==> config.mk <==
export PLATFORM = ihp-sg13g2
export DESIGN_NAME = sqrt_vector_sequencer_flat
export DESIGN_NICKNAME = d
export VERILOG_FILES = /design/src/rtl/sqrt_vector_sequencer_if.sv /design/src/rtl/sqrt_vector_sequencer.sv /design/src/flat_wrapper.sv
export SDC_FILE = /design/constraint.sdc
export NUM_CORES = 1
export LEC_CHECK = 0
export BUFFER_PORTS_ARGS = -buffer_cell sg13g2_buf_2
export CORE_UTILIZATION = 52
export CTS_BUF_LIST = sg13g2_buf_2 sg13g2_buf_4 sg13g2_buf_8
export CTS_CLUSTER_DIAMETER = 30
export DETAILED_ROUTE_END_ITERATION = 16
export PLACE_DENSITY = 0.75
export SETUP_SLACK_MARGIN = 0.3
export SLEW_MARGIN = 20
export SYNTH_ARGS = -nofsm -noshare
export SYNTH_HDL_FRONTEND = slang
export SYNTH_SLANG_ARGS = --single-unit
export TNS_END_PERCENT = 5
==> constraint.sdc <==
create_clock -name clk -period 1.4 [get_ports clk]
set_clock_uncertainty 0.2 [all_clocks]
set_input_delay 0.14 -clock clk [delete_from_list [all_inputs] [get_ports clk]]
set_output_delay 0.14 -clock clk [all_outputs]
set_load 0.02 [all_outputs]
==> src/rtl/sqrt_vector_sequencer_if.sv <==
// Handshake bundle between the vector sequencer and the 8-bit square-root core.
// The master side issues operands and St; the slave side answers with Done and Sqrt.
interface sqrt_vector_sequencer_if;
  logic [7:0] N;
  logic       St;
  logic       Done;
  logic [3:0] Sqrt;

  modport master (output N, output St, input Done, input Sqrt);
  modport slave  (input N, input St, output Done, output Sqrt);
endinterface

==> src/rtl/sqrt_vector_sequencer.sv <==
// Feeds a loadable bank of operands to the sqrt core over St/Done and captures each root
// into a readable result bank; flags a core that stops handshaking.
//
// state   | meaning
// IDLE    | waiting for run, vector bank writable
// ISSUE   | present operand, wait for core to drop Done
// ASSERT  | St high, wait for Done
// RELEASE | St low, wait for core to drop Done
// NEXT    | advance index or finish the pass
// FINISH  | pass complete, all_done held, bank writable
// ERROR   | handshake timeout, err held, bank writable
module sqrt_vector_sequencer #(
  parameter int NUM_VECTORS = 16,
  parameter int TIMEOUT     = 255
) (
  input  logic                        clk,
  input  logic                        resetN,
  input  logic                        load_en,
  input  logic [3:0]                  load_addr,
  input  logic [7:0]                  load_data,
  input  logic                        run,
  sqrt_vector_sequencer_if.master     core,
  input  logic [3:0]                  res_addr,
  output logic [3:0]                  res_data,
  output logic                        busy,
  output logic                        all_done,
  output logic                        err,
  output logic [3:0]                  cur_idx
);

  localparam int         WW        = $clog2(TIMEOUT + 1);
  localparam logic [3:0] ADDR_MASK = 4'(NUM_VECTORS - 1);
  localparam logic [3:0] LAST_IDX  = 4'(NUM_VECTORS - 1);

  typedef enum logic [2:0] {
    S_IDLE, S_ISSUE, S_ASSERT, S_RELEASE, S_NEXT, S_FINISH, S_ERROR
  } state_t;

  state_t          state_q, state_d;
  logic [3:0]      idx_q, idx_d;
  logic [WW-1:0]   wait_q, wait_d;
  logic [7:0]      n_q, n_d;
  logic            st_q, st_d;
  logic            busy_q, busy_d;
  logic            all_done_q, all_done_d;
  logic            err_q, err_d;
  logic [7:0]      vec_q [NUM_VECTORS];
  logic [7:0]      vec_d [NUM_VECTORS];
  logic [3:0]      res_q [NUM_VECTORS];
  logic [3:0]      res_d [NUM_VECTORS];

  logic load_ok, res_ok, timed_out, in_wait;

  // Power-of-two bank: any address bit above the index range marks it out of range.
  assign load_ok   = (load_addr & ~ADDR_MASK) == 4'd0;
  assign res_ok    = (res_addr  & ~ADDR_MASK) == 4'd0;
  assign timed_out = (wait_q == WW'(TIMEOUT));
  assign in_wait   = (state_q == S_ISSUE) || (state_q == S_ASSERT) || (state_q == S_RELEASE);

  always_comb begin
    state_d    = state_q;
    idx_d      = idx_q;
    wait_d     = wait_q;
    n_d        = n_q;
    st_d       = 1'b0;
    busy_d     = busy_q;
    all_done_d = all_done_q;
    err_d      = err_q;
    vec_d      = vec_q;
    res_d      = res_q;

    case (state_q)
      S_IDLE, S_FINISH, S_ERROR: begin
        if (run) begin
          idx_d      = 4'd0;
          all_done_d = 1'b0;
          err_d      = 1'b0;
          busy_d     = 1'b1;
          state_d    = S_ISSUE;
        end else if (load_en && load_ok) begin
          vec_d[load_addr] = load_data;
        end
      end
      S_ISSUE: begin
        n_d = vec_q[idx_q];
        if (!core.Done)     state_d = S_ASSERT;
        else if (timed_out) state_d = S_ERROR;
      end
      S_ASSERT: begin
        if (core.Done) begin
          res_d[idx_q] = core.Sqrt;
          state_d      = S_RELEASE;
        end else if (timed_out) begin
          state_d = S_ERROR;
        end else begin
          st_d = 1'b1;
        end
      end
      S_RELEASE: begin
        if (!core.Done)     state_d = S_NEXT;
        else if (timed_out) state_d = S_ERROR;
      end
      S_NEXT: begin
        if (idx_q == LAST_IDX) begin
          all_done_d = 1'b1;
          busy_d     = 1'b0;
          state_d    = S_FINISH;
        end else begin
          idx_d   = idx_q + 4'd1;
          state_d = S_ISSUE;
        end
      end
      default: state_d = S_IDLE;
    endcase

    if ((state_d == S_ERROR) && (state_q != S_ERROR)) begin
      err_d  = 1'b1;
      busy_d = 1'b0;
    end

    if (state_d != state_q) wait_d = '0;
    else if (in_wait)       wait_d = wait_q + WW'(1);
  end

  always_ff @(posedge clk or negedge resetN) begin
    if (!resetN) begin
      state_q    <= S_IDLE;
      idx_q      <= 4'd0;
      wait_q     <= '0;
      n_q        <= 8'd0;
      st_q       <= 1'b0;
      busy_q     <= 1'b0;
      all_done_q <= 1'b0;
      err_q      <= 1'b0;
      for (int i = 0; i < NUM_VECTORS; i++) begin
        vec_q[i] <= 8'd0;
        res_q[i] <= 4'd0;
      end
    end else begin
      state_q    <= state_d;
      idx_q      <= idx_d;
      wait_q     <= wait_d;
      n_q        <= n_d;
      st_q       <= st_d;
      busy_q     <= busy_d;
      all_done_q <= all_done_d;
      err_q      <= err_d;
      vec_q      <= vec_d;
      res_q      <= res_d;
    end
  end

  assign core.N   = n_q;
  assign core.St  = st_q;
  assign res_data = res_ok ? res_q[res_addr] : 4'd0;
  assign busy     = busy_q;
  assign all_done = all_done_q;
  assign err      = err_q;
  assign cur_idx  = idx_q;

endmodule

==> src/flat_wrapper.sv <==
// flat-port wrapper written by rule: the top's interface ports become plain ports
module sqrt_vector_sequencer_flat 
#(
  parameter int NUM_VECTORS = 16,
  parameter int TIMEOUT     = 255
)
  (clk, resetN, load_en, load_addr, load_data, run, res_addr, res_data, busy, all_done, err, cur_idx, core_N, core_St, core_Done, core_Sqrt);
  sqrt_vector_sequencer_if core_i ();
  input  logic clk;
  input  logic resetN;
  input  logic load_en;
  input  logic [3:0] load_addr;
  input  logic [7:0] load_data;
  input  logic run;
  input  logic [3:0] res_addr;
  output logic [3:0] res_data;
  output logic busy;
  output logic all_done;
  output logic err;
  output logic [3:0] cur_idx;
  output wire logic [$bits(core_i.N)-1:0] core_N;
  output wire logic [$bits(core_i.St)-1:0] core_St;
  input wire logic [$bits(core_i.Done)-1:0] core_Done;
  input wire logic [$bits(core_i.Sqrt)-1:0] core_Sqrt;
  assign core_N = core_i.N;
  assign core_St = core_i.St;
  assign core_i.Done = core_Done;
  assign core_i.Sqrt = core_Sqrt;
  sqrt_vector_sequencer #(.NUM_VECTORS(NUM_VECTORS), .TIMEOUT(TIMEOUT)) u_core (.clk(clk), .resetN(resetN), .load_en(load_en), .load_addr(load_addr), .load_data(load_data), .run(run), .core(core_i), .res_addr(res_addr), .res_data(res_data), .busy(busy), .all_done(all_done), .err(err), .cur_idx(cur_idx));
endmodule
==> metrics.md, run 1 <==
| Metric | Value |
|---|---|
| Footprint of the multi-input gates | `7430 sq um` |
| Most frequent cell after synthesis | `dfrbpq_1` |
| ANT cells | `0` |
| Final setup fails | `153` |
| CTS tree | `built` |
| Metal3 usage | `0.135` |
| Metal4 Usage GRT | `0.000172` |
| Clk slew on worst S/H paths | `0.03 ns` |
| Failing checks | `negative setup slack` |
| R2r endpoint | `u_core.vec_q[8]` |
| Worst-Skew Late Latency | `0.29 ns` |
| Maximum vdd ir drop | `7.95 mV` |
| Post-Syn Instances | `744` |
| Synth top cells by count | `dfrbpq_1 (219), mux2_1 (200), mux4_1 (51), buf_1 (48), nor2_1 (26)` |
| Antenna-violating nets left | `0` |
| FF+latch area | `10700 sq um` |
| Worst slew pin tran | `0.290 ns` |
| Pwr Density | `approximately 1000 nW/um^2` |
| Reg-to-reg setup timing slack | `-0.15 ns` |
| Routability cong. | `between 0.4 and 0.5` |
| Pint | `18.0 mW` |
| Clock tree buffer depth | `3` |
| Total clock sinks | `219` |
| Syn_nets | `between 700 and 800` |
| Starting density of the core | `0.525` |
| Final hold vios | `0` |
| Vias/cell | `6.89` |
| Final Worst Setup Slack | `-0.153 ns` |
| Vias post-DR | `6788` |
| Sequential area share after synthesis | `0.568` |
| Global-route wire length before repair | `approximately 53 mm` |
| Worst Path Arrival | `approximately 1.5 ns` |
| Core area | `35900 sq um` |
| WP data required | `1.37 ns` |
| Netlist Area Pre-Place | `18900 sq um` |
| Dpl hpwl | `24.9 mm` |
| Share of layout cells above drive strength 1 | `0.270` |
| Largest area contributor in the netlist | `dfrbpq_1` |
| Largest net degree at the start of global routing | `9` |
| DIE AREA | `50900 sq um` |
| Metal2 global-route usage | `0.229` |
| GR peak layer | `Metal2` |
| CP endpoint kind | `flop` |
| Slew Limit Fails | `0` |
| Slew headroom | `0.884` |
| Flop pwr share | `0.518` |
| IO Count | `45` |
| Pleak | `roughly 1000 nW` |
| Synth Flop Type | `dfrbpq_1` |
| Fill count | `1564` |
| RSZ-0062 raised after global routing | `true` |
| All-Layer GR Usage | `0.0886` |
| Die Span X | `between 200 and 250 um` |
| Pre-Repair DR Iteration Count | `4` |
| Vias in the first global route | `7259` |
| Tapcells | `0` |
| Ys Warns | `1` |
| Clock root buffer | `buf_8` |
| Cell area after layout | `22700 sq um` |
| Htree depth | `3` |
| Drt initial violations | `360` |
| Unique cell type count in the Yosys netlist | `32` |
| Switching power | `4.69 mW` |
| Final worst-path cycle share | `1.11` |
| Worst r2r src | `u_core.state_q[2]` |
| Synth Area per Inst | `25.4 sq um` |
| Comb pwr share | `0.216` |
| Placement row count | `50` |
| Clock Power Share | `0.267` |
| Sw frac | `0.207` |
| Critical Path Fanout Max | `8` |
| TritonCTS buffer count | `64` |
| Die H | `226 um` |
| Fin Hold WS | `0.0416 ns` |
| Startpoint Class | `flop` |
| WL final | `approximately 34 mm` |
| Pins over their fanout limit | `0` |
| Critical path class | `reg -> reg` |
| Run status | `complete, but fails checks` |
| Post-DR wirelength/cell | `34.8 um` |
| Top post-synthesis cells by area | `dfrbpq_1 (57%), mux2_1 (19%), mux4_1 (10%)` |
| Top cell type's share of synthesized area | `0.568` |
| Overflow after GRT | `0` |
| Peak Freq | `644 MHz` |
| Max Cap Violations | `0` |
| Min Tclk post-route | `~1.6 ns` |
| Seq cells post-synth | `between 200 and 250` |
| Reg2reg path depth | `9` |
| DRC viols | `0` |
| Fin nets | `968` |
| Area grow syn2layout | `20.5%` |
| Area after DPL | `20100 sq um` |
| Worst hold path type | `in -> async` |
| Initial antenna violation count | `0` |
| PortBufs | `44` |
## worst max-delay path by stage
stage                            from                 to  slack, ns  depth (start not counted)
detailed placement  u_core.state_q[1]    u_core.vec_q[4]      -0.18                          7
finish              u_core.state_q[2]    u_core.vec_q[8]      -0.15                          9
CTS                 u_core.state_q[1]    u_core.vec_q[4]      -0.16                          7
global route        u_core.state_q[1]  u_core.vec_q[104]      -0.25                          8
floorplan           u_core.state_q[1]   u_core.vec_q[10]      -0.03                          8
global placement    u_core.state_q[1]   u_core.vec_q[64]      -0.10                          7
## metal layers
| metal | vias to the layer above | share of wire | routed length, um |
|---|---|---|---|
| Metal2 | 3266 | 0.55 | 18900 |
| Metal3 | 162 | 0.42 | 14500 |
| Metal4 | 0 | 0.026 | 900 |
| Metal5 | - | 0 | 0 |
| Metal1 | 3360 | - | - |
## worst max-delay path: stages (launching register included)
cell and delay, ns:
dfrbpq_2 0.19, xor2_1 0.12, o21ai_1 0.16, buf_2 0.14, nand4_1 0.09, buf_2 0.11, buf_1 0.08, nor2_2 0.06
buf_8 0.11, mux2_1 0.16
## cells in the final DEF, fill, tap and decap left out, types with 4 or more instances in the layout
cell type | synthesis | layout
dfrbpq_1 | 219 | 208
mux2_1 | 200 | 200
buf_8 | 5 | 111
buf_1 | 48 | 83
buf_2 | 18 | 66
mux4_1 | 51 | 51
inv_1 | 10 | 23
nor2_1 | 26 | 19
o21ai_1 | 17 | 17
nor2_2 | 10 | 17
inv_2 | 0 | 17
a21oi_1 | 19 | 16
nand2_1 | 21 | 14
a22oi_1 | 13 | 13
dlygate4sd3_1 | 0 | 13
buf_4 | 10 | 13
and2_1 | 15 | 12
dfrbpq_2 | 0 | 11
nand4_1 | 10 | 10
nand3_1 | 10 | 10
nand2_2 | 2 | 9
xor2_1 | 6 | 6
nor3_2 | 2 | 6
nor2b_1 | 5 | 5
inv_4 | 0 | 5
nand2b_2 | 2 | 4
## stage by stage
step                      std cells  setup WS, ns  total power [mW]  utilization  setup TNS, ns
after floorplan                 744       -0.0272              14.9            -          -1.10
after global placement          857        -0.105              16.1        0.561         -11.15
after detailed placement        857        -0.176              16.3        0.561         -19.55
after CTS                       978        -0.160              22.5        0.627         -16.53
after global routing            985        -0.249              23.4        0.633         -28.56
final                           985        -0.153              22.7        0.633         -14.53
## timing repair
| item | CTS | global route |
|---|---|---|
| hold buffers | 13 | 0 |
| endpoints found under the setup margin | 225 | 225 |
| endpoints found under the hold margin | 52 | 0 |
| pin swaps | 16 | 34 |
| resized for setup | 40 | 30 |
| setup buffers | 0 | 7 |
## area by class of cell
cell class              instances  area share
clock buffers                  73      0.0757
inverters                      10     0.00239
multi-input cells             434       0.327
repair buffers                214       0.112
flip-flops and latches        219       0.473
clock inverters                35      0.0109
## sequential cells by signal (all words and copies together) (netlist names)
register	flops
u_core.all_done	1
u_core.busy	1
u_core.core.N	8
u_core.core.St	1
u_core.cur_idx	4
u_core.err	1
u_core.res_q	64
u_core.state_q	3
u_core.vec_q	128
u_core.wait_q	8
## power groups by stage
stage | Sequential (mW) | Clock, mW | Combinational [mW]
floorplan | 11.6 | 0 | 3.29
global placement | 11.7 | 0 | 4.42
detailed placement | 11.8 | 0 | 4.54
CTS | 11.7 | 6.05 | 4.71
global route | 11.9 | 6.34 | 5.20
finish | 11.7 | 6.04 | 4.89
## cells by family after synthesis
group,share of synthesized area
compound gates,0.0276
xor+xnor,0.00692
buf+inv,0.0439
flops,0.568
mux,0.295
simple gates,0.0580
Power figures use the tool's default switching activity.
==> run 2: changes to the inputs <==
Settings changed: CTS_BUF_LIST sg13g2_buf_2 sg13g2_buf_4 sg13g2_buf_8 to sg13g2_buf_4 sg13g2_buf_8 sg13g2_buf_16.
==> metrics.md, run 2 (synthesized netlist as in run 1, its figures left out) <==
| Metric | Value |
|---|---|
| Fin Hold WS | `0.0235 ns (was 0.0416 ns)` |
| Final hold vios | `0 (unchanged)` |
| Placed Cells | `857 (unchanged)` |
| Die H | `226 um (unchanged)` |
| Footprint of the multi-input gates | `7440 sq um (was 7430 sq um)` |
| Commonest cells after routing, fill and taps aside | `dfrbpq_1 (209), mux2_1 (199), buf_1 (76) (was dfrbpq_1 (208), mux2_1 (200), buf_8 (111))` |
| Run status | `complete, but fails checks (unchanged)` |
| Final Total Pwr | `26.2 mW (was 22.7 mW)` |
| Comb pwr share | `0.195 (was 0.216)` |
| Max Cap Violations | `0 (unchanged)` |
| Die Span X | `226 um (unchanged)` |
| ANT cells | `0 (unchanged)` |
| Drt initial violations | `353 (was 360)` |
| Share of layout cells above drive strength 1 | `0.278 (was 0.270)` |
| Startpoint Class | `flop (unchanged)` |
| Initial antenna violation count | `0 (unchanged)` |
| Worst hold path type | `in -> reg (was in -> async)` |
| Critical Path Fanout Max | `8 (unchanged)` |
| Core area | `35900 sq um (unchanged)` |
| Fin nets | `966 (was 968)` |
| Pwr Density | `1090 nW/um^2 (was 996 nW/um^2)` |
| Pint | `21.0 mW (was 18.0 mW)` |
| Worst Path Arrival | `1.53 ns (was 1.52 ns)` |
| Final Worst Setup Slack | `-0.127 ns (was -0.153 ns)` |
| Worst-Skew Late Latency | `0.32 ns (was 0.29 ns)` |
| Slew Limit Fails | `0 (unchanged)` |
| Routability cong. | `0.473 (unchanged)` |
| RSZ-0062 raised after global routing | `true (unchanged)` |
| Reg-to-reg setup timing slack | `-0.13 ns (was -0.15 ns)` |
| CTS tree | `built (unchanged)` |
| R2r endpoint | `u_core.vec_q[105] (was u_core.vec_q[8])` |
| Clock Power Share | `0.357 (was 0.267)` |
| WL final | `35.4 mm (was 34.3 mm)` |
| Critical Path Source | `u_core.state_q[2] (unchanged)` |
| Reg2reg path depth | `8 (was 9)` |
| IO Count | `45 (unchanged)` |
| DRC viols | `0 (unchanged)` |
| Top Registers | `u_core.vec_q (128), u_core.res_q (64) (unchanged)` |
| Critical path class | `reg -> reg (unchanged)` |
| Post-layout util | `0.670 (was 0.633)` |
| Peak Freq | `655 MHz (was 644 MHz)` |
| Post-Layout Cell Count | `983 (was 985)` |
| Crit path to | `u_core.vec_q[105] (was u_core.vec_q[8])` |
| Final setup fails | `160 (was 153)` |
| All-Layer GR Usage | `0.0900 (was 0.0886)` |
| Starting density of the core | `0.525 (unchanged)` |
| Sw frac | `0.201 (was 0.207)` |
| Largest register FFs | `128 (unchanged)` |
| Overflow after GRT | `0 (unchanged)` |
| Clock tree buffer depth | `3 (unchanged)` |
| Min Tclk post-route | `1.53 ns (was 1.55 ns)` |
| Antenna-violating nets left | `0 (unchanged)` |
| PortBufs | `44 (unchanged)` |
| Flop pwr share | `0.448 (was 0.518)` |
| Global-route wire length before repair | `53.6 mm (was 52.7 mm)` |
| WP data required | `1.40 ns (was 1.37 ns)` |
| Fill count | `1433 (was 1564)` |
| Maximum vdd ir drop | `12.4 mV (was 7.95 mV)` |
| Placement row count | `50 (unchanged)` |
| Slew headroom | `0.883 (was 0.884)` |
| Clk slew on worst S/H paths | `0.02 ns (was 0.03 ns)` |
| DIE AREA | `50900 sq um (unchanged)` |
| Htree depth | `3 (unchanged)` |
| Pre-Repair DR Iteration Count | `4 (unchanged)` |
| Most flops, register | `u_core.vec_q (unchanged)` |
| Total clock sinks | `219 (unchanged)` |
| FF+latch area | `10700 sq um (about the same)` |
| Dpl hpwl | `24.9 mm (unchanged)` |
| Worst r2r src | `u_core.state_q[2] (unchanged)` |
| Commonest non-fill, non-tap cell in the layout | `dfrbpq_1 (unchanged)` |
| Tapcells | `0 (unchanged)` |
| Failing checks | `negative setup slack (unchanged)` |
| Worst slew pin tran | `0.294 ns (was 0.290 ns)` |
| TritonCTS buffer count | `64 (unchanged)` |
| Pleak | `993 nW (was 1030 nW)` |
| Largest net degree at the start of global routing | `9 (unchanged)` |
| Post-DR wirelength/cell | `36.0 um (was 34.8 um)` |
| Final worst-path cycle share | `1.09 (was 1.11)` |
| Switching power | `5.27 mW (was 4.69 mW)` |
| Vias post-DR | `6908 (was 6788)` |
| Pins over their fanout limit | `0 (unchanged)` |
| CP endpoint kind | `flop (unchanged)` |
| Vias in the first global route | `7311 (was 7259)` |
| Area grow syn2layout | `27.5% (was 20.5%)` |
| Clock root buffer | `buf_8 (unchanged)` |
| Vias/cell | `7.03 (was 6.89)` |
==> run 2: cell types whose count changed in the layout (fill, tap and decap cells not counted), sizes merged <==
cell	before	now
buf	274	271
dlygate4sd3	13	14
==> run 2: what timing repair did <==
action	4_1_cts	5_1_grt
setup buffers	0	4
endpoints found under the setup margin	225	227
hold endpoints to repair	102	0
hold buffers	14	0
pin swaps	20	35
resized for setup	37	47
==> run 2: routing by layer <==
layer	global-route usage	vias up	share of wire	wire length, um
Metal2	0.233	3357	0.55	19500
Metal4	0.000603	0	0.029	1040
Metal5	0	-	0	0
Metal1	-	3366	-	-
Metal3	0.137	185	0.42	14900
==> run 2: power by group through the flow <==
stage	registers, mW	logic [mW]	clock network [mW]
after global placement	11.7	4.42	0
after global routing	11.9	5.39	9.67
after CTS	11.7	4.71	9.40
final	11.8	5.10	9.37
after detailed placement	11.8	4.54	0
after floorplan	11.6	3.29	0
==> run 2: critical path, cell delays in order (launching register included) <==
cell and delay (ns):
dfrbpq_2 0.19, xor2_1 0.11, o21ai_1 0.15, buf_2 0.14, nand4_1 0.09, buf_2 0.12, nor3_2 0.10, buf_8 0.13
mux2_1 0.17
==> run 2: layout make-up <==
cell class,count,share of cell area
Clock buffer,73,0.122
Sequential cell,219,0.446
Inverter,10,0.00234
Clock inverter,35,0.0103
Multi-Input combinational cell,434,0.309
Timing Repair Buffer,212,0.110
==> run 2: worst min path at each step <==
stage / startpoint / to / depth (start not counted)
global placement: u_core.busy / u_core.busy / 2
detailed placement: u_core.busy / u_core.busy / 2
global route: load_addr[2] / u_core.vec_q[45] / 4
floorplan: resetN / u_core.all_done / 0
finish: load_addr[2] / u_core.vec_q[45] / 4
CTS: load_addr[2] / u_core.vec_q[109] / 4
==> run 2: per-stage QoR <==
step	worst slack [ns]	cell area (sq um)	TNS [ns]
final	-0.127	24100	-11.12
after global routing	-0.223	24100	-23.73
after CTS	-0.143	23700	-12.34
after detailed placement	-0.176	20100	-19.55
after global placement	-0.105	20100	-11.15
after floorplan	-0.0272	19000	-1.10
==> run 3: changes to the inputs <==
Settings changed: ABC_AREA set to 1.
==> metrics.md, run 3 <==
| Metric | Value |
|---|---|
| ANT cells | `0 (unchanged)` |
| TritonCTS buffer count | `75 (was 64)` |
| Seq cells post-synth | `219 (unchanged)` |
| Total clock sinks | `219 (unchanged)` |
| Min Tclk post-route | `1.63 ns (was 1.53 ns)` |
| Share of layout cells above drive strength 1 | `0.281 (was 0.278)` |
| Largest area contributor in the netlist | `dfrbpq_1 (unchanged)` |
| Worst-Skew Late Latency | `0.39 ns (was 0.32 ns)` |
| Clock tree buffer depth | `3 (unchanged)` |
| Die H | `223 um (was 226 um)` |
| Core area | `34700 sq um (was 35900 sq um)` |
| Critical-path cell list | `inv_4 -> nor2_2 -> nor2_2 -> a21oi_2 -> nand3_1 -> buf_4 -> nor2b_2 -> and2_2 -> nand2_2 -> buf_4 -> o21ai_1 (was xor2_1 -> o21ai_1 -> buf_2 -> nand4_1 -> buf_2 -> nor3_2 -> buf_8 -> mux2_1)` |
| Routability cong. | `0.486 (was 0.473)` |
| DRC viols | `0 (unchanged)` |
| Synth top cells by count | `nand2_1 (251), o21ai_1 (232), dfrbpq_1 (219), a22oi_1 (68), a21oi_1 (62) (was dfrbpq_1 (219), mux2_1 (200), mux4_1 (51), buf_1 (48), nor2_1 (26))` |
| All-Layer GR Usage | `0.126 (was 0.0900)` |
| Max Cap Violations | `0 (unchanged)` |
| Htree depth | `4 (was 3)` |
| PortBufs | `44 (unchanged)` |
| Die Span X | `223 um (was 226 um)` |
| Unique cell type count in the Yosys netlist | `26 (was 32)` |
| Tapcells | `0 (unchanged)` |
| Final Worst Setup Slack | `-0.234 ns (was -0.127 ns)` |
| CTS tree | `built (unchanged)` |
| IO Count | `45 (unchanged)` |
| Fin nets | `1456 (was 966)` |
| Comb pwr share | `0.162 (was 0.195)` |
| Netlist Area Pre-Place | `18300 sq um (was 18900 sq um)` |
| Critical path class | `reg -> reg (unchanged)` |
| Initial antenna violation count | `0 (unchanged)` |
| Worst hold path type | `in -> reg (unchanged)` |
| Top cell type's share of synthesized area | `0.587 (was 0.568)` |
| Ys Warns | `1 (unchanged)` |
| Cell area after layout | `26000 sq um (was 24100 sq um)` |
| Worst path slowest cell | `dfrbpq_2 (unchanged)` |
| Dpl hpwl | `27.6 mm (was 24.9 mm)` |
| Commonest cells after routing, fill and taps aside | `o21ai_1 (232), nand2_1 (219), dfrbpq_1 (211) (was dfrbpq_1 (209), mux2_1 (199), buf_1 (76))` |
| Pleak | `851 nW (was 993 nW)` |
| Vias/cell | `7.11 (was 7.03)` |
| Mux contribution to synthesized area | `0 (was 0.295)` |
| Worst Path Arrival | `1.67 ns (was 1.53 ns)` |
| Placement row count | `49 (was 50)` |
| Commonest non-fill, non-tap cell in the layout | `o21ai_1 (was dfrbpq_1)` |
| WL final | `49.0 mm (was 35.4 mm)` |
| RSZ-0062 raised after global routing | `true (unchanged)` |
| Vias in the first global route | `9751 (was 7311)` |
| Pins over their fanout limit | `1 (was 0)` |
| Simple-gate share of the synthesized area | `0.164 (was 0.0580)` |
| Largest family of logic cells by synthesized area | `compound AO/OA/AOI/OAI gates (was multiplexers)` |
| Clk slew on worst S/H paths | `0.02 ns (about the same)` |
| Startpoint Class | `flop (unchanged)` |
| Largest net degree at the start of global routing | `17 (was 9)` |
| Slew Limit Fails | `0 (unchanged)` |
| Area after DPL | `20400 sq um (was 20100 sq um)` |
| Switching power | `6.62 mW (was 5.27 mW)` |
| Slew headroom | `0.896 (was 0.883)` |
| Most frequent cell after synthesis | `nand2_1 (was dfrbpq_1)` |
| Drt initial violations | `1162 (was 353)` |
| Largest register FFs | `128 (unchanged)` |
| Vias post-DR | `10481 (was 6908)` |
| Run status | `complete, but fails checks (unchanged)` |
| Clock root buffer | `buf_8 (unchanged)` |
| Maximum vdd ir drop | `18.4 mV (was 12.4 mV)` |
| Overflow after GRT | `0 (unchanged)` |
| Sequential area share after synthesis | `0.587 (was 0.568)` |
| Worst slew pin tran | `0.261 ns (was 0.294 ns)` |
| Post-Syn Instances | `1105 (was 744)` |
| Flop pwr share | `0.415 (was 0.448)` |
| Reg-to-reg setup timing slack | `-0.23 ns (was -0.13 ns)` |
| Final setup fails | `192 (was 160)` |
| Top Registers | `u_core.vec_q (128), u_core.res_q (64) (unchanged)` |
| Placed Cells | `1305 (was 857)` |
| Compound-Gate Fraction of Synth Area | `0.188 (was 0.0276)` |
| Global-route wire length before repair | `72.0 mm (was 53.6 mm)` |
| CP endpoint kind | `flop (unchanged)` |
| Final worst-path cycle share | `1.17 (was 1.09)` |
| # hold bufs at CTS | `19 (was 14)` |
| Clock Power Share | `0.423 (was 0.357)` |
| Xor/xnor cell area share of the yosys netlist | `0.00159 (was 0.00692)` |
| Synth Flop Type | `dfrbpq_1 (unchanged)` |
| Fin Hold WS | `-0.0480 ns (was 0.0235 ns)` |
| Post-DR wirelength/cell | `33.2 um (was 36.0 um)` |
| Pre-Repair DR Iteration Count | `5 (was 4)` |
| Failing checks | `negative hold slack, max-fanout violations, negative setup slack (was negative setup slack)` |
| Area grow syn2layout | `42.0% (was 27.5%)` |
| Final TNS setup | `-20.63 ns (was -11.12 ns)` |
| Post-Layout Cell Count | `1475 (was 983)` |
| Antenna-violating nets left | `0 (unchanged)` |
| Pre-CTS setup slack | `-0.108 ns (was -0.176 ns)` |
| Most flops, register | `u_core.vec_q (unchanged)` |
| Syn_nets | `1130 (was 769)` |
| Max incr delay on CP | `0.21 ns (was 0.19 ns)` |
| WP data required | `1.43 ns (was 1.40 ns)` |
| Pint | `22.2 mW (was 21.0 mW)` |
| Synth Area per Inst | `16.6 sq um (was 25.4 sq um)` |
| Peak Freq | `612 MHz (was 655 MHz)` |
| Final hold vios | `6 (was 0)` |
| Sw frac | `0.229 (was 0.201)` |
| DIE AREA | `49500 sq um (was 50900 sq um)` |
| Pwr Density | `1110 nW/um^2 (was 1090 nW/um^2)` |
| Critical Path Fanout Max | `8 (unchanged)` |
| Starting density of the core | `0.528 (was 0.525)` |
| Top post-synthesis cells by area | `dfrbpq_1 (59%), o21ai_1 (12%), nand2_1 (10%) (was dfrbpq_1 (57%), mux2_1 (19%), mux4_1 (10%))` |
-- run 3: cell types whose count changed after synthesis, moves of 46 or more --
cell,before,now
o21ai_1,17,232
nand2_1,21,251
a22oi_1,13,68
mux4_1,51,0
mux2_1,200,0
inv_1,10,56
-- run 3: path summary, 6_finish.rpt --
kind	start	endpoint	cells past startpoint
worst max-delay path	u_core.state_q[1]	u_core.vec_q[31]	11
worst min-delay path	core_Done	u_core.state_q[1]	5
worst max register to register	u_core.state_q[1]	u_core.vec_q[31]	11
worst min register to register	u_core.vec_q[79]	u_core.vec_q[79]	2
max in group asynchronous	resetN	u_core.vec_q[86]	5
min in group asynchronous	resetN	u_core.vec_q[55]	3
-- run 3: repair_timing --
item / CTS / global route
pin swaps: 36 / 22
gates resized for setup: 93 / 64
endpoints found under the setup margin: 226 / 303
setup buffers: 24 / 6
gates cloned: 0 / 0
hold endpoints to repair: 137 / 30
-- run 3: routing by layer --
metal,vias to the layer above,GRT usage,wire (um)
Metal3,791,0.178,19400
Metal1,4656,-,-
Metal2,5015,0.334,24100
Metal4,19,0.00993,5400
Metal5,-,0,140
-- run 3: cell families after synthesis --
logic type	count (synthesis)
compound gates	365
flops	219
simple gates	378
buf+inv	141
xor+xnor	2
-- run 3: area by class of cell --
cell class                      instances  area, sq um
Inverter                               59          341
Fill cell                            1179         8710
Timing Repair Buffer                  331         3880
Clock inverter                         28          196
Multi-Input combinational cell        745         6870
Clock buffer                           93         3940
Sequential cell                       219        10700
-- run 3: per-stage QoR --
stage / power, mW / util
6_report: 28.9 / 0.749
5_1_grt: 29.6 / 0.749
4_1_cts: 28.0 / 0.739
3_5_place_dp: 15.3 / 0.589
3_3_place_gp: 15.1 / 0.589
2_1_floorplan: 13.7 / -
-- run 3: power groups by stage --
stage / Combinational, mW / Clock, mW / Sequential, mW
5_1_grt: 5.07 / 12.5 / 12.1
6_report: 4.69 / 12.2 / 12.0
3_3_place_gp: 3.33 / 0 / 11.8
3_5_place_dp: 3.44 / 0 / 11.8
2_1_floorplan: 2.02 / 0 / 11.7
4_1_cts: 4.11 / 12.1 / 11.9
-- run 3: worst max-delay path, delay by kind of cell (launching register included) --
family	cells	cell delay [ns]
flops	1	0.21
simple gates	6	0.55
buf+inv	3	0.29
compound gates	2	0.22
